**src/rtl/retire_trace_buffer.sv**
```systemverilog
// Retirement trace sink: captures committed register writes and stores into a
// first-word-fall-through FIFO and streams them to a host link; overflow drops, never stalls.
module retire_trace_buffer #(
  parameter int DEPTH     = 16,
  parameter int PC_WIDTH  = 32,
  parameter int SEQ_WIDTH = 16
) (
  input  logic                 clk,
  input  logic                 rst,
  input  logic                 enable,
  input  logic                 wbValid,
  input  logic                 wbIsLoad,
  input  logic [PC_WIDTH-1:0]  wbPc,
  input  logic [4:0]           wbRdAddr,
  input  logic [31:0]          wbData,
  input  logic [31:0]          wbMemAddr,
  input  logic                 stValid,
  input  logic [PC_WIDTH-1:0]  stPc,
  input  logic [31:0]          stAddr,
  input  logic [31:0]          stData,
  output logic                 outValid,
  input  logic                 outReady,
  output logic [1:0]           outKind,
  output logic [PC_WIDTH-1:0]  outPc,
  output logic [4:0]           outRd,
  output logic [31:0]          outAddr,
  output logic [31:0]          outData,
  output logic [SEQ_WIDTH-1:0] outSeq,
  output logic [SEQ_WIDTH-1:0] dropCount,
  output logic                 full,
  output logic                 empty
);

  localparam int AW = $clog2(DEPTH);
  localparam logic [AW:0] DEPTH_C = (AW+1)'(DEPTH);
  localparam logic [SEQ_WIDTH-1:0] DROP_MAX = '1;

  logic [1:0]           kind_mem [DEPTH];
  logic [PC_WIDTH-1:0]  pc_mem   [DEPTH];
  logic [4:0]           rd_mem   [DEPTH];
  logic [31:0]          addr_mem [DEPTH];
  logic [31:0]          data_mem [DEPTH];
  logic [SEQ_WIDTH-1:0] seq_mem  [DEPTH];

  logic [AW-1:0]        rd_ptr, wr_ptr;
  logic [AW:0]          count;
  logic [SEQ_WIDTH-1:0] seq;

  logic                 ev_wb, ev_st, push_wb, push_st, pop;
  logic [AW:0]          free_slots, count_next;
  logic [1:0]           n_push, n_drop;
  logic [AW-1:0]        st_slot;
  logic [SEQ_WIDTH-1:0] st_seq, drop_next;
  logic [SEQ_WIDTH:0]   drop_sum;
  logic [1:0]           wb_kind;
  logic [31:0]          wb_addr;

  // Free slots use the pre-edge count, so a same-cycle pop never makes room for a push.
  always_comb begin
    ev_wb      = enable & wbValid;
    ev_st      = enable & stValid;
    free_slots = DEPTH_C - count;
    push_wb    = ev_wb && (free_slots != '0);
    push_st    = ev_st && (free_slots > (AW+1)'(push_wb));
    n_push     = {1'b0, push_wb} + {1'b0, push_st};
    n_drop     = {1'b0, ev_wb & ~push_wb} + {1'b0, ev_st & ~push_st};
    pop        = outValid & outReady;
    st_slot    = wr_ptr + AW'(push_wb);
    st_seq     = seq + SEQ_WIDTH'(ev_wb);
    wb_kind    = wbIsLoad ? 2'b10 : 2'b01;
    wb_addr    = wbIsLoad ? wbMemAddr : 32'h0;
    drop_sum   = {1'b0, dropCount} + (SEQ_WIDTH+1)'(n_drop);
    drop_next  = drop_sum[SEQ_WIDTH] ? DROP_MAX : drop_sum[SEQ_WIDTH-1:0];
    count_next = count + (AW+1)'(n_push) - (AW+1)'(pop);
  end

  always_ff @(posedge clk) begin
    if (!rst) begin
      rd_ptr    <= '0;
      wr_ptr    <= '0;
      count     <= '0;
      seq       <= '0;
      dropCount <= '0;
    end else begin
      rd_ptr    <= rd_ptr + AW'(pop);
      wr_ptr    <= wr_ptr + AW'(n_push);
      count     <= count_next;
      seq       <= seq + SEQ_WIDTH'(n_drop + n_push);
      dropCount <= drop_next;
    end
  end

  // Storage is not reset; the reset cycle simply suppresses writes.
  always_ff @(posedge clk) begin
    if (rst && push_wb) begin
      kind_mem[wr_ptr] <= wb_kind;
      pc_mem[wr_ptr]   <= wbPc;
      rd_mem[wr_ptr]   <= wbRdAddr;
      addr_mem[wr_ptr] <= wb_addr;
      data_mem[wr_ptr] <= wbData;
      seq_mem[wr_ptr]  <= seq;
    end
    if (rst && push_st) begin
      kind_mem[st_slot] <= 2'b11;
      pc_mem[st_slot]   <= stPc;
      rd_mem[st_slot]   <= 5'd0;
      addr_mem[st_slot] <= stAddr;
      data_mem[st_slot] <= stData;
      seq_mem[st_slot]  <= st_seq;
    end
  end

  assign empty    = (count == '0);
  assign full     = (count == DEPTH_C);
  assign outValid = !empty;
  assign outKind  = kind_mem[rd_ptr];
  assign outPc    = pc_mem[rd_ptr];
  assign outRd    = rd_mem[rd_ptr];
  assign outAddr  = addr_mem[rd_ptr];
  assign outData  = data_mem[rd_ptr];
  assign outSeq   = seq_mem[rd_ptr];

endmodule
```
**config.mk**
```make
export PLATFORM = ihp-sg13g2
export DESIGN_NAME = retire_trace_buffer
export DESIGN_NICKNAME = d
export VERILOG_FILES = /design/src/rtl/retire_trace_buffer.sv
export SDC_FILE = /design/constraint.sdc
export NUM_CORES = 2
export LEC_CHECK = 0
export BUFFER_PORTS_ARGS = -buffer_cell sg13g2_buf_2
export CORE_MARGIN = 20
export CORE_UTILIZATION = 56
export DETAILED_ROUTE_END_ITERATION = 8
export PLACE_DENSITY = 0.79
export SYNTH_ARGS = -nofsm -noshare
export SYNTH_HDL_FRONTEND = slang
export SYNTH_SLANG_ARGS = --single-unit
```
**constraint.sdc**
```tcl
create_clock -name clk -period 1.6 [get_ports clk]
set_input_delay 0.32 -clock clk [delete_from_list [all_inputs] [get_ports clk]]
set_output_delay 0.32 -clock clk [all_outputs]
set_load 0.02 [all_outputs]
```
# After elaboration in Yosys (flattened, before gate mapping)
# Memories as Yosys holds them, arrays and structs flattened. A register that Yosys moved wholly into a read port is not among the register bits.
# Cells that the tools add are included.
# op_classes
reduce_logical,7
eq_ne,1
n_lt_le_gt_ge,1
bitwise,7
muxes,13
addsub,12
# ops
op,count
32-bit 2-to-1 mux,1
4-bit 2-to-1 mux,6
16-bit by 2-bit adder with 17-bit output,1
16-bit by 1-bit adder with 16-bit output,1
16-bit by 3-bit adder with 16-bit output,1
16-bit 2-to-1 mux,1
4-bit by 1-bit adder with 4-bit output,2
5-bit by 2-bit adder with 5-bit output,1
1-bit AND,5
"5-bit == test, second input constant",1
5-bit by 1-bit > comparator with 1-bit output,1
5-bit logical NOT,1
5-bit nonzero test,1
5-bit by 1-bit subtractor with 5-bit output,1
"5-bit subtractor, first input constant",1
1-bit by 1-bit adder with 2-bit output,2
4-bit by 2-bit adder with 4-bit output,1
1-bit logical AND,4
1-bit 2-to-1 mux,4
2-bit by 2-bit adder with 3-bit output,1
2-bit 2-to-1 mux,1
1-bit NOT,2
1-bit logical NOT,1
# word_totals
ramBits,1904
word_cells,52
n_memories,6
reg_bits,45
inputBits,204
# memory_table
memory,words,width,rd,rd_ports_with_merged_regs,wr,line_no,source
addr_mem,16,32,1,1,2,41,logic [31:0] addr_mem [DEPTH];
data_mem,16,32,1,1,2,42,logic [31:0] data_mem [DEPTH];
pc_mem,16,32,1,1,2,39,logic [PC_WIDTH-1:0] pc_mem [DEPTH];
seq_mem,16,16,1,1,2,43,logic [SEQ_WIDTH-1:0] seq_mem [DEPTH];
rd_mem,16,5,1,1,2,40,logic [4:0] rd_mem [DEPTH];
kind_mem,16,2,1,1,2,38,logic [1:0] kind_mem [DEPTH];

# Longest topological paths before layout
# depth
ltp_word,10
ltp_mapped,16
mapped_depth_nobuf,7

# Worst setup path before layout
# Ideal clock, no wire load.
# synth_path
path_type,flip-flop to flip-flop
from,register count[2]
to,memory data_mem[4][0]
slack_ns,-0.019
path_buffers,8
t_arrival_ns,1.493
stages_incl_launch_ff,15
setup_ns,0.126
required_time_ns,1.474
synth_period_minus_slack_ns,1.619
path_cell_list,dfrbpq_1 buf_8 or4_1 buf_4 o21ai_1 buf_4 mux2_2 buf_8 nand3_1 buf_4 nand2_2 buf_8 buf_16 buf_16 o21ai_1
# synth_rtl
item,line_no,source
start: declaration,46,logic [AW:0] count;
start signal: assignment,87,count <= count_next;
end: declaration,42,

==> results.json <==
{
  "ys_seq_area_frac": 0.499,
  "postLayoutCoreUtil": 0.747,
  "drv_slew": 0,
  "cp-end-kind": "output pin",
  "drt_iter0_drc": 16900,
  "grt-ovfl-total": 0,
  "nNetsFinal": 14200,
  "seqCellArea_mm2": 0.0955,
  "worst_slack_ns": -0.555,
  "synth_top_cell_area_share": 0.499,
  "critPathMostFrequentCell": "buf_16",
  "synth_top_area_cell": "dfrbpq_1",
  "taps": 0,
  "dp_worst_setup_slack_ns": -0.615,
  "worstReg2RegStart": "count[2]",
  "cp-startpoint": "rd_ptr[2]",
  "rsz0062_at_grt": "true",
  "setup_violations": 2049,
  "io_buffers": 341,
  "final_common_cell": "tiehi",
  "insertion_delay_ns": 0.47,
  "crit_family": "buffers and inverters",
  "synth-seq-cells": 1949,
  "cts_buffers": 325,
  "r2r_end": "addr_mem[1][0]",
  "hold_ws_ns": 0.140,
  "p_leak_uw": 8.48,
  "fill_cells": 11000,
  "synth_area_mm2": 0.192,
  "netlist_top_cells_area": "dfrbpq_1, mux4_1, a22oi_1, o21ai_1, nand2_1",
  "fmax_ghz": 0.464,
  "cts_tree": "built",
  "power_density_mw_per_mm2": 615,
  "hold_violations": 0,
  "violations": "max-fanout violations, negative setup slack",
  "cp_slowest_stage_delay_ns": 0.34,
  "top_usage_layer": "Metal2",
  "syn_avg_cell_area_um2": 18.8,
  "path_clk_slew_ns": 0.03,
  "post-route-min-period_ns": 2.15,
  "vdd_ir_drop_max_v": 0.0123,
  "path_depth": 8,
  "ant_nets": 0,
  "grt_pass1_wl_um": 899000,
  "instances_no_fill": 14000,
  "initial_utilization": 0.563,
  "worst_ep_arrival_time_ns": 1.83,
  "drt-total-wl_um": 715000,
  "grt_pass1_vias": 100000,
  "clock_sinks": 1949,
  "p_total_uw": 156000,
  "criticalPathCategory": "flip-flop to output pin",
  "root_buffer": "buf_16",
  "clockBufferDepth": 4,
  "die_h_um": 625,
  "grt_max_degree": 17,
  "antenna_cells": 0,
  "outcome": "finished with violations",
  "path_buf_inv": 6,
  "netlist_instances": 10200,
  "crit_path_max_fanout": 7,
  "synthDistinctLibCells": 41,
  "mostFrequentLayoutCells": "tiehi, dfrbpq_1, a22oi_1, inv_1, o21ai_1",
  "metal2_usage": 0.480,
  "fp.dieW_um": 625,
  "antenna_found_initial": 0,
  "ios": 342,
  "route.detailed.wl_per_inst_um": 51.0,
  "place_congestion": 0.535,
  "multi_input_area_mm2": 0.0702,
  "hold_path_class": "input pin to flip-flop",
  "skew_ns": 0.0163,
  "avgViaCountPerCell": 8.18,
  "cpMaxStageDelayCell": "mux4_1",
  "area_delta_synth_final_pct": 32.7,
  "critPathLaunchType": "flip-flop",
  "grt_use_metal3": 0.285,
  "tightest_slew_ns": 0.506,
  "drc": 0,
  "worstPathCellList": "buf_16, buf_16, buf_16, buf_16, buf_1, mux4_1, mux4_1, buf_8",
  "drv_cap": 0,
  "reg2reg_slack_ns": -0.49,
  "fp-row-count": 154,
  "first_pass_iters": 5,
  "vias": 115000,
  "final_layout_size_suffix_gt1_frac": 0.165,
  "grt_usage": 0.202,
  "yosys_warnings": 1,
  "placed_cells": 13300,
  "die_area_mm2": 0.390,
  "cts-htree-levels": 6,
  "slew_headroom": 0.798,
  "endpoint": "outPc[2]",
  "synth_flop_cell": "dfrbpq_1",
  "rr_worst_depth": 16,
  "coreArea_mm2": 0.340,
  "post-route-period-util": 1.35,
  "use_metal4": 0.0584,
  "crit_required_ns": 1.28,
  "dp_hpwl_um": 418000,
  "drv_fanout": 1
}
==> state kept, by name, indices dropped and copies added (netlist names) <==
name       count
addr_mem     512
count          5
data_mem     512
dropCount     16
kind_mem      32
pc_mem       512
rd_mem        80
rd_ptr         4
seq           16
seq_mem      256
wr_ptr         4
==> where the power goes <==
group	total [µW]	switching [µW]	internal, µW
clock	47800	17100	30700
combinational	32100	15200	16900
sequential	76400	3660	72700
==> worst register-to-register path, stage by stage, from the launching register on <==
cell and delay (ns):
dfrbpq_2 0.19, buf_2 0.08, nor4_2 0.16, buf_8 0.13
nand2_2 0.09, inv_4 0.06, nor4_2 0.05, buf_2 0.11
buf_8 0.10, buf_8 0.08, buf_16 0.07, and2_2 0.15
buf_8 0.11, buf_16 0.08, buf_16 0.08, a22oi_1 0.24
o21ai_1 0.16
==> routing by layer <==
metal   vias to the layer above  routed length, µm
Metal1                    43900                  -
Metal2                    53900             284000
Metal3                    15700             268000
Metal5                        -              10900
Metal4                     1084             153000
==> cells in the mapped netlist (7+ instances only) <==
cell type	number
a21o_1	19
a21oi_1	208
a221oi_1	140
a22oi_1	1700
and2_1	65
buf_1	466
buf_16	40
buf_2	402
buf_4	214
buf_8	304
dfrbpq_1	1949
inv_1	1294
mux2_1	44
mux4_1	595
nand2_1	1143
nand2_2	7
nand3_1	72
nand4_1	19
nor2_1	116
nor2_2	8
nor2b_1	13
nor3_1	32
nor4_1	8
o21ai_1	1259
xnor2_1	26
==> stage by stage <==
step | setup TNS, ns | cell area (µm²)
2_1_floorplan | -1.20 | 206000
3_3_place_gp | -611.63 | 225000
5_1_grt | -664.02 | 254000
6_report | -512.74 | 254000
4_1_cts | -297.55 | 248000
3_5_place_dp | -688.88 | 225000
==> logic make-up (layout without fill, tap and decap cells) <==
| family | after synthesis | after routing | synth area share |
|---|---|---|---|
| AOI/OAI and AO/OA | 3331 | 3331 | 0.178 |
| xor gates and xnor gates | 31 | 31 | 0.00235 |
| buffers and inverters | 2721 | 4593 | 0.137 |
| DFF | 1949 | 1949 | 0.499 |
| muxes | 640 | 640 | 0.123 |
| other | 1 | 1949 | 0.0000379 |
| and+or+nand+nor | 1524 | 1524 | 0.0616 |
==> area by class of cell <==
type	instances	share of cell area
multi-input combinational	5526	0.276
inverter	1295	0.0278
sequential	1949	0.376
timing repair buffer	2959	0.205
clock inverter	2	0.0000500
tie	1949	0.0557
clock buffer	337	0.0602
==> worst min-delay path by stage <==
stage | from | to | cells after the start
after floorplan | kind_mem[11][0] | kind_mem[11][0] | 2
after global placement | pc_mem[3][1] | pc_mem[3][1] | 2
after detailed placement | pc_mem[3][12] | pc_mem[3][12] | 2
after CTS | wbData[12] | data_mem[12][12] | 3
after global routing | stAddr[24] | addr_mem[9][24] | 3
final | stAddr[5] | addr_mem[0][5] | 3
==> timing repair <==
action                     in CTS  in global routing
setup endpoints to repair    1996               2053
hold endpoints to repair      172                  4
resized for setup             430                456
setup buffers                 114                192
hold buffers                   91                  4
pin swaps                      28                 73
(Power assumes the default switching activity.)
